**src/rtl/traffic_monitor.sv**
```systemverilog
// traffic_monitor: watches a four-way light controller for illegal codes, bad sequencing and dwell errors.
// Optional macro TRAFFIC_MON_DWELL_CHK_EN adds green/yellow dwell checking (fault codes 5 and 6).
module traffic_monitor #(
   parameter int GREEN_CYC  = 8,
   parameter int YELLOW_CYC = 4
) (
   input  logic       clk,
   input  logic       rst,
   input  logic [2:0] North_lig,
   input  logic [2:0] South_lig,
   input  logic [2:0] East_lig,
   input  logic [2:0] West_lig,
   input  logic       clr_fault,
   output logic       fault,
   output logic [2:0] fault_code,
   output logic       phase_valid,
   output logic [2:0] active_phase,
   output logic [7:0] rot_cnt,
   output logic [1:0] state_dbg_o
);

   typedef enum logic [1:0] {SYNC = 2'd0, TRACK = 2'd1, FAULT = 2'd2} state_e;

   localparam logic [2:0] C_GREEN  = 3'b001;
   localparam logic [2:0] C_YELLOW = 3'b010;
   localparam logic [2:0] C_RED    = 3'b100;

   state_e          state_q;
   logic [3:0][2:0] snap_q;
   logic            fault_q;
   logic [2:0]      code_q;
   logic            valid_q;
   logic [2:0]      phase_q;
   logic [7:0]      rot_q;

   logic            bad_code;
   logic [2:0]      nonred_cnt;
   logic [2:0]      snap_phase;
   logic [2:0]      next_phase;
   logic            legal;
   logic            phase_chg;
   logic [2:0]      err_code;
   logic            overrun;
   logic            underrun;
   logic [2:0]      dwell_code;

   // Clearing the snapshot to all-zero codes makes the first check after reset see an illegal
   // snapshot, which SYNC ignores, so locking happens on the first snapshot taken out of reset.
   always_ff @(posedge clk) begin
      if (!rst) snap_q <= '0;
      else      snap_q <= {West_lig, East_lig, South_lig, North_lig};
   end

   always_comb begin
      bad_code   = 1'b0;
      nonred_cnt = '0;
      snap_phase = '0;
      for (int i = 0; i < 4; i++) begin
         if (snap_q[i] != C_GREEN && snap_q[i] != C_YELLOW && snap_q[i] != C_RED) bad_code = 1'b1;
         if (snap_q[i] == C_GREEN || snap_q[i] == C_YELLOW) begin
            nonred_cnt = nonred_cnt + 3'd1;
            snap_phase = {i[1:0], snap_q[i] == C_YELLOW};
         end
      end
      legal      = !bad_code && (nonred_cnt == 3'd1);
      next_phase = phase_q + 3'd1;
      phase_chg  = legal && (snap_phase != phase_q);
   end

`ifdef TRAFFIC_MON_DWELL_CHK_EN
   localparam logic [3:0] G_LIM = 4'(GREEN_CYC);
   localparam logic [3:0] Y_LIM = 4'(YELLOW_CYC);

   logic [3:0] dwell_q;
   logic       first_q;
   logic [3:0] dwell_lim;

   // dwell_q counts snapshots of the current phase including the one that started it.
   always_comb begin
      dwell_lim  = phase_q[0] ? Y_LIM : G_LIM;
      dwell_code = phase_q[0] ? 3'd6 : 3'd5;
      overrun    = legal && !phase_chg && (dwell_q >= dwell_lim);
      underrun   = phase_chg && !first_q && (dwell_q < dwell_lim);
   end

   always_ff @(posedge clk) begin
      if (!rst) begin
         dwell_q <= '0;
         first_q <= 1'b0;
      end else if (state_q == SYNC && legal) begin
         dwell_q <= 4'd1;
         first_q <= 1'b1;
      end else if (state_q == TRACK && err_code == 3'd0) begin
         if (phase_chg) begin
            dwell_q <= 4'd1;
            first_q <= 1'b0;
         end else if (dwell_q != 4'd15) begin
            dwell_q <= dwell_q + 4'd1;
         end
      end
   end
`else
   assign overrun    = 1'b0;
   assign underrun   = 1'b0;
   assign dwell_code = 3'd0;
`endif

   // Lowest code wins when several errors coincide.
   always_comb begin
      err_code = 3'd0;
      if (bad_code)                                    err_code = 3'd1;
      else if (nonred_cnt >= 3'd2)                     err_code = 3'd2;
      else if (nonred_cnt == 3'd0)                     err_code = 3'd3;
      else if (phase_chg && snap_phase != next_phase)  err_code = 3'd4;
      else if (overrun || underrun)                    err_code = dwell_code;
   end

   always_ff @(posedge clk) begin
      if (!rst) begin
         state_q <= SYNC;
         fault_q <= 1'b0;
         code_q  <= '0;
         valid_q <= 1'b0;
         phase_q <= '0;
         rot_q   <= '0;
      end else begin
         case (state_q)
            SYNC: begin
               if (legal) begin
                  state_q <= TRACK;
                  valid_q <= 1'b1;
                  phase_q <= snap_phase;
               end
            end
            TRACK: begin
               if (err_code != 3'd0) begin
                  state_q <= FAULT;
                  fault_q <= 1'b1;
                  code_q  <= err_code;
                  valid_q <= 1'b0;
               end else if (phase_chg) begin
                  phase_q <= snap_phase;
                  if (phase_q == 3'd7) rot_q <= rot_q + 8'd1;
               end
            end
            FAULT: begin
               if (clr_fault) begin
                  state_q <= SYNC;
                  fault_q <= 1'b0;
                  code_q  <= '0;
               end
            end
            default: state_q <= SYNC;
         endcase
      end
   end

   assign fault        = fault_q;
   assign fault_code   = code_q;
   assign phase_valid  = valid_q;
   assign active_phase = phase_q;
   assign rot_cnt      = rot_q;
   assign state_dbg_o  = state_q;

endmodule
```
**config.mk**
```make
export PLATFORM = ihp-sg13g2
export DESIGN_NAME = traffic_monitor
export DESIGN_NICKNAME = d
export VERILOG_FILES = /design/src/rtl/traffic_monitor.sv
export SDC_FILE = /design/constraint.sdc
export NUM_CORES = 1
export LEC_CHECK = 0
export BUFFER_PORTS_ARGS = -buffer_cell sg13g2_buf_1
export CAP_MARGIN = 20
export CORE_ASPECT_RATIO = 0.7
export CORE_UTILIZATION = 25
export CTS_CLUSTER_DIAMETER = 200
export DETAILED_ROUTE_END_ITERATION = 6
export GPL_ROUTABILITY_DRIVEN = 0
export GPL_TIMING_DRIVEN = 0
export PLACE_DENSITY_LB_ADDON = 0.08
export SYNTH_ARGS = -nofsm -noshare
export SYNTH_HDL_FRONTEND = slang
export SYNTH_SLANG_ARGS = --single-unit
```
**constraint.sdc**
```tcl
create_clock -name clk -period 3.45 [get_ports clk]
set_input_delay 0.5175 -clock clk [delete_from_list [all_inputs] [get_ports clk]]
set_output_delay 0.5175 -clock clk [all_outputs]
set_load 0.02 [all_outputs]
```
* Word level (Yosys, flattened, before mapping)
Index checks and enable logic that the tools add are counted.
Widths: inputs -> output; s select.
** Operators by class
- Order comparisons :: 1
- Bitwise logic cells :: 1
- Multiplexer cells :: 33
- Add/sub/neg operators :: 5
- Eq/ne operators :: 31
- Reductions and logical operators :: 26
** Operator list (number)
- $mux 3 :: 15
- $eq 3x1->1 const B :: 5
- $add 3x1->3 const B :: 4
- $eq 3x2->1 const B :: 4
- $ne 3x1->1 const B :: 4
- $ne 3x2->1 const B :: 4
- $ne 3x3->1 const B :: 4
- $pmux 3 s2 :: 2
- $logic_and 1x1->1 :: 11
- $mux 1 :: 10
- $ne 2x2->1 const B :: 5
- $reduce_and 3->1 :: 3
- $add 8x1->8 const B :: 1
- $reduce_and 4->1 :: 2
- $mux 2 :: 3
- $ne 3x3->1 :: 2
- $pmux 2 s3 :: 1
- $logic_or 1x1->1 :: 4
- $pmux 1 s2 :: 2
- $reduce_bool 2->1 :: 2
- $eq 3x3->1 const B :: 1
- $ge 3x2->1 const B :: 1
- $logic_not 3->1 :: 1
- $reduce_bool 3->1 :: 1
- other kinds (5) :: 5
** Word-level totals
- Word-level logic and storage cells :: 107
- Bits in registers :: 30
- Bits of input ports :: 15
- Output and inout port bits :: 18

* Depth between registers and ports, before layout
Gate-level depths: netlist of run 1.
- Depth in word-level cells :: 20
- Mapped depth :: 10
- Mapped depth without buffers :: 8

* Least setup slack after synthesis of run 1
Ideal clock, no wire load.
- Path kind :: register to register
- Start :: register snap_q[9] (netlist name)
- End :: register rot_q[5] (netlist: rot_cnt[5])
- Setup time :: 122 ps
- Slack :: 1960 ps
- Path buffers :: 1
- Arrival time :: 1368 ps
- Cell stages (with the launch flop) :: 10
- Period minus slack after synthesis :: 1490 ps
- Required time :: 3328 ps
- Cell sequence :: dfrbpq_1 > xor2_1 > a221oi_1 > a22oi_1 > a21oi_2 > nor4_2 > nand4_1 > buf_4 > nor3_2 > mux2_1
** On the way
- Cells in the longest elaborated chain, start to end :: 15
- Elaborated cells on any way between the ends :: 27
- Those cells by class :: order compare: 1; eq/ne: 8; mux: 7; bitwise: 1; reduce/logical: 10
** Ends and longest elaborated chain
- start, declared :: RTL line 29 : logic [3:0][2:0] snap_q;
- start signal, assigned :: RTL line 51 : else snap_q <= {West_lig, East_lig, South_lig, North_lig};
- branches (longest 14 deep; another with $eq 3x1->1)
- $reduce_and 4->1 (no source line) *
- end signal, assigned :: RTL line 143 : if (phase_q == 3'd7) rot_q <= rot_q + 8'd1;
- end, declared :: RTL line 34 : logic [7:0] rot_q;
Every way passes the cells marked *.
A chain may end at the register's enable or synchronous reset.

* Worst setup path in the final report of run 1
- Start :: register snap_q[4] (netlist name)
- End :: register phase_q[2] (netlist: active_phase[2])
** On the way
- Cells in the longest elaborated chain, start to end :: 18
- Elaborated cells on any way between the ends :: 37
- Those cells by class :: add/sub: 2; order compare: 1; eq/ne: 11; mux: 13; reduce/logical: 10
** Ends and longest elaborated chain
- $eq 3x1->1 / $eq 3x2->1 (equally long branches) :: RTL line 60, 62
- $logic_or 1x1->1 :: RTL line 60 : if (snap_q[i] == C_GREEN || snap_q[i] == C_YELLOW) begin
- $mux 3 :: RTL line 60
- $add 3x1->3 :: RTL line 61 : nonred_cnt = nonred_cnt + 3'd1;
- $mux 3 :: RTL line 60
- $add 3x1->3 :: RTL line 61
- $mux 3 :: RTL line 60
- $eq 3x1->1 :: RTL line 65 : legal = !bad_code && (nonred_cnt == 3'd1);
- [... 2 more ...]
- $logic_and 1x1->1 :: RTL line 114 : else if (phase_chg && snap_phase != next_phase) err_code = 3'd4;
- $mux 3 :: RTL line 114
- $mux 3 :: RTL line 113 : else if (nonred_cnt == 3'd0) err_code = 3'd3;
- $mux 3 :: RTL line 112 : else if (nonred_cnt >= 3'd2) err_code = 3'd2;
- $mux 3 :: RTL line 111 : if (bad_code) err_code = 3'd1;
- $reduce_bool 3->1 :: RTL line 136 : if (err_code != 3'd0) begin
- $ne 2x2->1 (no source line)
- $reduce_and 4->1 (no source line) *
- end signal, assigned :: RTL line 132 : phase_q <= snap_phase;
- end signal, assigned :: RTL line 142 : phase_q <= snap_phase;
- end, declared :: RTL line 33 : logic [2:0] phase_q;
Every way passes the cells marked *; elsewhere a longest branch is shown, timed or not.

==> out/metrics.yaml, run 1 <==
clock_latency_ps: 230
arrival_ps: 1950
cts_root_buffer: "buf_4"
path_clk_slew_ps: 40
relSlewSlack_pct: 89.70
finalNetCount: 303
cts_tree: "done"
grt_max_degree: 9
mostFrequentLayoutCells: "buf_1 (40), dfrbpq_1 (30), tiehi (30)"
syn_area_per_cell_um2: 15.61
clockBufferDepth: 2
leakage_nw: 565.9
highest_layer: "Metal4"
finalInstanceArea_um2: 3914
wl_metal2_mm: 3.163
min_path_type: "flip-flop to flip-flop"
netlist.area_leader.share_pct: 44.63
ys_top_cells_by_area: "dfrbpq_1 (45%), and2_1 (6.3%), o21ai_1 (4.1%)"
power_density_nw_per_um2: 190.7
hold_depth: 2
path_max_fanout: 8
regToRegSetupSlack_ps: 1610
cts_hold_buffers: 0
end_kind: "flip-flop"
internal-power_w: 0.0006062
pwr-share-clk_pct: 25.2
grt_pass1_wl_mm: 10.81
wl_mm: 6.891
syn-cell-area_um2: 3293
io_pins: 33
switchingPower_w: 0.0001396
ir_drop_mv: 0.8557
vias: 1591
worstHoldStart: "fault"
holdWs_ps: 305.7
routed_via_density: 5.524
muxShareOfSynthArea_pct: 3.912
rows: 25
area_growth_pct: 18.84
r2r-end: "active_phase[2]"
wl_metal3_mm: 3.709
reg2reg_depth: 10
wl_per_cell_um: 23.93
start_util_pct: 25.47
status: "complete, no violations"
worst_pin_slew_ps: 258.3
drive_gt1_share_pct: 6.944
cts_buffers: 9
worstPathRequired_ps: 3560
setup_violations: 0
cap_violations: 0
fmax_mhz: 542.8
rsz0062_at_grt: "false"
ys_ff_latch: 30
fin_worst_skew_ps: 8.554
synthFlopType: "dfrbpq_1"
cts_sinks: 30
synthXorXnorAreaFrac_pct: 3.527
die_y_um: 131.0
yosysTopAreaCell: "dfrbpq_1"
worst-setup-path-type: "flip-flop to flip-flop"
p_sw_share_pct: 18.71
grt_remaining_overflow: 0
diodes: 0
p_comb_share_pct: 9.4
portBuffers: 32
drv_fanout: 0
dieWidth_um: 172.2
hold_viol: 0
hold-path-endpoint: "fault"
start_kind: "flip-flop"
finalCriticalPeriod_ps: 1842
synth_comb_area_leader: "simple AND/OR/NAND/NOR gates"
final-max-slew-violation-count: 0
track_usage_pct: 4.401
seq_power_share_pct: 65.3
fillers: 912
syn-instance-count: 211
dr.pass1.iters: 4
ys_seq_area_share_pct: 44.63
ys_warn_count: 1
synth.distinct_cells: 33
synth_compound_area_share_pct: 15.31
timing.final.crit_share_pct: 53.40
final_common_cell: "buf_1"
synth_simple_gate_area_share_pct: 28.49
finalSetupTns_ps: 0
final_antenna_net_count: 0
antenna_found_initial: 0
cts_resized: 0
drcViolationCount: 0
cts_max_level: 3
grt_pass1_vias: 1739
taps: 0
dr_wl_metal4_um: 17
die_area_um2: 22560
postPlaceCellArea_um2: 3772
core_um2: 12930
drt_iter0_drc: 50
dpl.hpwl_mm: 5.366
rr_startpoint: "snap_q[4]"
cts_setup_buffers: 0
[how the worst max path moves through the flow]
stage / slack [ps] / startpoint / endpoint
5_1_grt: 1480 / snap_q[4] / active_phase[2]
6_report: 1610 / snap_q[4] / active_phase[2]
4_1_cts: 1610 / snap_q[1] / active_phase[2]
3_3_place_gp: 1700 / snap_q[10] / rot_cnt[5]
2_1_floorplan: 1960 / snap_q[9] / rot_cnt[5]
3_5_place_dp: 1620 / snap_q[4] / active_phase[2]
[worst max-delay path: stages, from the launching register on]
cell and delay [ps]:
dfrbpq_1 240, nor2b_1 100, a22oi_1 130, a21o_1 170
nand3_1 90, nand4_1 70, buf_4 100, buf_1 160
mux2_2 220, a22oi_1 220, mux2_1 210
[power by group through the flow]
stage | sequential (W) | combinational [W] | clock (W)
2_1_floorplan | 0.000491 | 0.0000512 | 0
3_3_place_gp | 0.000493 | 0.0000689 | 0
3_5_place_dp | 0.000493 | 0.0000706 | 0
4_1_cts | 0.000487 | 0.0000710 | 0.000200
5_1_grt | 0.000488 | 0.0000805 | 0.000216
6_report | 0.000488 | 0.0000705 | 0.000188
[area by class of cell]
| type | count | area (um2) | share of cell area, % |
|---|---|---|---|
| sequential | 30 | 1470 | 37.55 |
| clock inverter | 2 | 10.89 | 0.2782 |
| tie | 30 | 217.7 | 5.563 |
| buffer | 5 | 50.80 | 1.298 |
| multi-input combinational | 161 | 1687 | 43.12 |
| clock buffer | 9 | 130.6 | 3.338 |
| inverter | 14 | 78.02 | 1.994 |
| timing repair buffer | 37 | 268.5 | 6.861 |
[synth_stat cells, drive strengths merged (2+ instances only)]
| cell | number |
|---|---|
| a221oi | 6 |
| o21ai | 15 |
| xnor2 | 3 |
| or3 | 6 |
| a21o | 4 |
| xor2 | 5 |
| nand3b | 3 |
| mux2 | 7 |
| a22oi | 9 |
| and4 | 2 |
| nand3 | 9 |
| nor2b | 5 |
| and3 | 3 |
| nand2b | 13 |
| nor2 | 14 |
| and2 | 23 |
| inv | 14 |
| nand4 | 6 |
| nand2 | 11 |
| dfrbpq | 30 |
| buf | 5 |
| a21oi | 14 |
[through the flow]
stage,power (W),util [%],worst slack (ps),cells
global placement,0.0005618,28.90,1701,272
floorplan,0.0005418,-,1960,240
finish,0.0007464,30.27,1608,288
global route,0.0007854,30.27,1477,288
detailed placement,0.0005636,29.18,1620,277
CTS,0.0007581,30.27,1612,288
[cells by family after synthesis]
logic type	count (synthesis)
AO/OA/AOI/OAI	48
other	1
flip-flops	30
multiplexers	7
AND/OR/NAND/NOR	98
XOR/XNOR	8
buffers and inverters	19
[registers in the layout, summed over array words and instances, names as in the netlist]
name	count
phase_valid	1
active_phase	3
snap_q	12
fault_code	3
fault	1
state_dbg_o	2
rot_cnt	8
[routing by layer]
layer	track usage, %	vias to the layer above
Metal5	0	-
Metal4	0	0
Metal3	8.715	7
Metal2	8.819	696
Metal1	-	888
No activity file was read; power rests on OpenSTA's default activity.
==> inputs of run 2 (changes only) <==
--- a/config.mk
+++ b/config.mk
@@ -5,6 +5,7 @@
 export SDC_FILE = /design/constraint.sdc
 export NUM_CORES = 1
 export LEC_CHECK = 0
+export ABC_AREA = 1
 export BUFFER_PORTS_ARGS = -buffer_cell sg13g2_buf_1
 export CAP_MARGIN = 20
 export CORE_ASPECT_RATIO = 0.7
==> constraint.sdc (replaced) <==
create_clock -name clk -period 1.7 [get_ports clk]
set_input_delay 0.255 -clock clk [delete_from_list [all_inputs] [get_ports clk]]
set_output_delay 0.255 -clock clk [all_outputs]
set_load 0.02 [all_outputs]
==> run 2 against run 1 <==
First-iteration DRC count grew 14%. Total power grew 97%. Clock skew shrank 2.9 ps. Area after synthesis shrank 9.8%. Clock power grew 99%. Via count shrank 11%. Cell area shrank 4.1%. Sequential share of layout area grew 2.0 points. Non-clock buffer count grew 15. Critical endpoint is now rot_cnt[3]. Largest power group unchanged. Highest routed layer unchanged.
==> out/metrics.yaml, run 2 <==
dieWidth_um: 165.3  # -4.0%
regArea_um2: 1482  # +0.86%
grt_pass1_wl_mm: 8.532  # -21%
drv_fanout: 0  # unchanged
p_comb_share_pct: 7.7  # -1.7 points
final_antenna_net_count: 0  # unchanged
hold_depth: 3  # +1
highest_layer: "Metal4"
cts_hold_buffers: 0  # unchanged
die_area_um2: 20870  # -7.5%
track_usage_pct: 3.828  # -0.57 points
io_pins: 33  # unchanged
ys_warn_count: 1  # unchanged
worst-setup-path-type: "flip-flop to flip-flop"
dpl.hpwl_mm: 4.211  # -22%
die_y_um: 126.2  # -3.7%
hold-path-endpoint: "snap_q[9]"
cts_tree: "done"
syn-instance-count: 208  # -1.4%
dr_wl_metal4_um: 76  # +350%
seq_power_share_pct: 66.8  # +1.5 points
mostFrequentLayoutCells: "buf_1 (51), nand2_1 (39), inv_1 (32)"
syn-cell-area_um2: 2972  # -9.8%
syn_area_per_cell_um2: 14.29  # -8.5%
taps: 0  # unchanged
cts_buffers: 9  # unchanged
r2r-end: "rot_cnt[3]"
worstPathRequired_ps: 1800  # -1760 ps
final_common_cell: "buf_1"
start_util_pct: 26.38  # +0.90 points
power_w: 0.001470  # +97%
largest_reg_flops: 12  # unchanged
ys_ff_latch: 30  # unchanged
fillers: 769  # -16%
min_path_type: "input pin to flip-flop"
wl_mm: 5.372  # -22%
cts_max_level: 3  # unchanged
regToRegSetupSlack_ps: 120  # -1490 ps
switchingPower_w: 0.0002548  # +82%
vias: 1421  # -11%
end_kind: "flip-flop"
finalNetCount: 316  # +4.3%
synthFlopType: "dfrbpq_1"
wl_metal2_mm: 2.675  # -15%
ir_drop_mv: 3.086  # +260%
final-max-slew-violation-count: 0  # unchanged
reg2reg_depth: 15  # +5
dr.pass1.iters: 4  # unchanged
fin_worst_skew_ps: 5.667  # -2.887 ps
rsz0062_at_grt: "true"
relSlewSlack_pct: 90.12  # +0.42 points
drive_gt1_share_pct: 16.94  # +10 points
synthMostInstantiatedCell: "nand2_1"
cap_violations: 0  # unchanged
grt_max_degree: 9  # unchanged
grt_remaining_overflow: 0  # unchanged
ys_top_cells_by_area: "dfrbpq_1 (49%), nand2_1 (9.8%), inv_1 (5.7%)"
routed_via_density: 4.721  # -15%
status: "complete, no violations"
drcViolationCount: 0  # unchanged
grt_pass1_vias: 1472  # -15%
path_clk_slew_ps: 40  # about the same
worstHoldStart: "West_lig[0]"
cts_sinks: 30  # unchanged
portBuffers: 31  # -3.1%
rows: 23  # -8.0%
cts_root_buffer: "buf_4"
timing.final.crit_share_pct: 93.17  # +40 points
synth.distinct_cells: 27  # -18%
pwr-share-clk_pct: 25.5  # +0.3 points
multiInputGateArea_um2: 1237  # -27%
setup_violations: 0  # unchanged
clock_latency_ps: 230  # about the same
fmax_mhz: 631.3  # +16%
top_register: "snap_q"
rr_startpoint: "snap_q[9]"
hold_viol: 0  # unchanged
antenna_found_initial: 0  # unchanged
arrival_ps: 1680  # -270 ps
internal-power_w: 0.001215  # +100%
yosysTopAreaCell: "dfrbpq_1"
diodes: 0  # unchanged
worst_pin_slew_ps: 247.8  # -10.50 ps
drt_iter0_drc: 57  # +14%
path_max_fanout: 8  # unchanged
ys_seq_area_share_pct: 49.45  # +4.8 points
clockBufferDepth: 2  # unchanged
p_sw_share_pct: 17.34  # -1.4 points
start_kind: "flip-flop"
finalCriticalPeriod_ps: 1584  # -258.4 ps
core_um2: 11270  # -13%
holdWs_ps: 168.2  # -137.5 ps
netlist.area_leader.share_pct: 49.45  # +4.8 points
synthTopCellsByCount: "nand2_1 (40), inv_1 (31), dfrbpq_1 (30), nand3_1 (17), nor2_1 (15)"
area_growth_pct: 26.25
wl_metal3_mm: 2.621  # -29%
wl_per_cell_um: 17.85  # -25%
leakage_nw: 478.4  # -15%
power_density_nw_per_um2: 391.7  # +110%
-- run 2: power by group through the flow --
stage | clock (W) | combinational, W | sequential (W)
3_3_place_gp | 0 | 0.000101 | 0.000988
3_5_place_dp | 0 | 0.000104 | 0.000988
6_report | 0.000375 | 0.000114 | 0.000981
4_1_cts | 0.000396 | 0.000106 | 0.000977
2_1_floorplan | 0 | 0.0000763 | 0.000988
5_1_grt | 0.000423 | 0.000132 | 0.000982
-- run 2: stage by stage --
stage / setup TNS, ps / area, um2 / std cells / utilization, % / setup WS (ps)
detailed placement: -69.89 / 3429 / 271 / 30.43 / -29.38
CTS: 0 / 3643 / 292 / 32.33 / 2.209
global placement: 0 / 3407 / 268 / 30.24 / 119.2
finish: 0 / 3752 / 301 / 33.30 / 116.1
global route: -90.11 / 3752 / 301 / 33.30 / -42.40
floorplan: 0 / 3182 / 237 / - / 368.7
-- run 2: logic make-up (layout without fill, tap and decap cells) --
logic type	Yosys count	count (layout)	share of synthesized area, %
DFF	30	30	49.45
and+or+nand+nor	103	103	29.79
xor gates and xnor gates	8	8	3.907
AOI/OAI and AO/OA	23	23	7.387
other	1	30	0.2442
buffers and inverters	43	107	9.219
-- run 2: cell type report --
class                      count  area share [%]
sequential                    30           39.51
multi-input combinational    134           32.98
timing repair buffer          53           10.59
inverter                      39           6.190
tie                           30           5.803
clock buffer                   9           3.482
buffer                         4           1.161
clock inverter                 2          0.2901
-- run 2: worst max-delay path, stage by stage (launching register included) --
cell	delay [ps]
dfrbpq_2	190
inv_2	30
nand3_1	120
nand2_2	80
inv_2	50
nand2_2	30
nand4_1	120
buf_2	110
nor2_2	60
inv_1	60
nor3_2	90
nand3_1	150
buf_4	120
buf_4	90
nand2b_1	90
a21oi_2	60
-- run 2: worst max-delay path by stage --
stage | endpoint | from | slack [ps] | cells past startpoint
5_1_grt | rot_cnt[3] | snap_q[5] | -40 | 14
6_report | rot_cnt[3] | snap_q[9] | 120 | 15
3_5_place_dp | rot_cnt[3] | snap_q[11] | -30 | 14
2_1_floorplan | rot_cnt[7] | snap_q[3] | 370 | 12
3_3_place_gp | rot_cnt[6] | snap_q[11] | 120 | 13
4_1_cts | rot_cnt[3] | snap_q[3] | 2 | 13
-- run 2: layer usage --
| layer | up-vias | global-route usage [%] |
|---|---|---|
| Metal5 | - | 0 |
| Metal1 | 821 | - |
| Metal3 | 15 | 6.906 |
| Metal4 | 0 | 0 |
| Metal2 | 585 | 8.530 |
-- run 2: repair_timing --
action                                  4_1_cts  5_1_grt
endpoints found under the setup margin        5       14
pin swaps                                     1       17
gates cloned                                  0        0
resized for setup                             0       14
setup buffers                                10       10
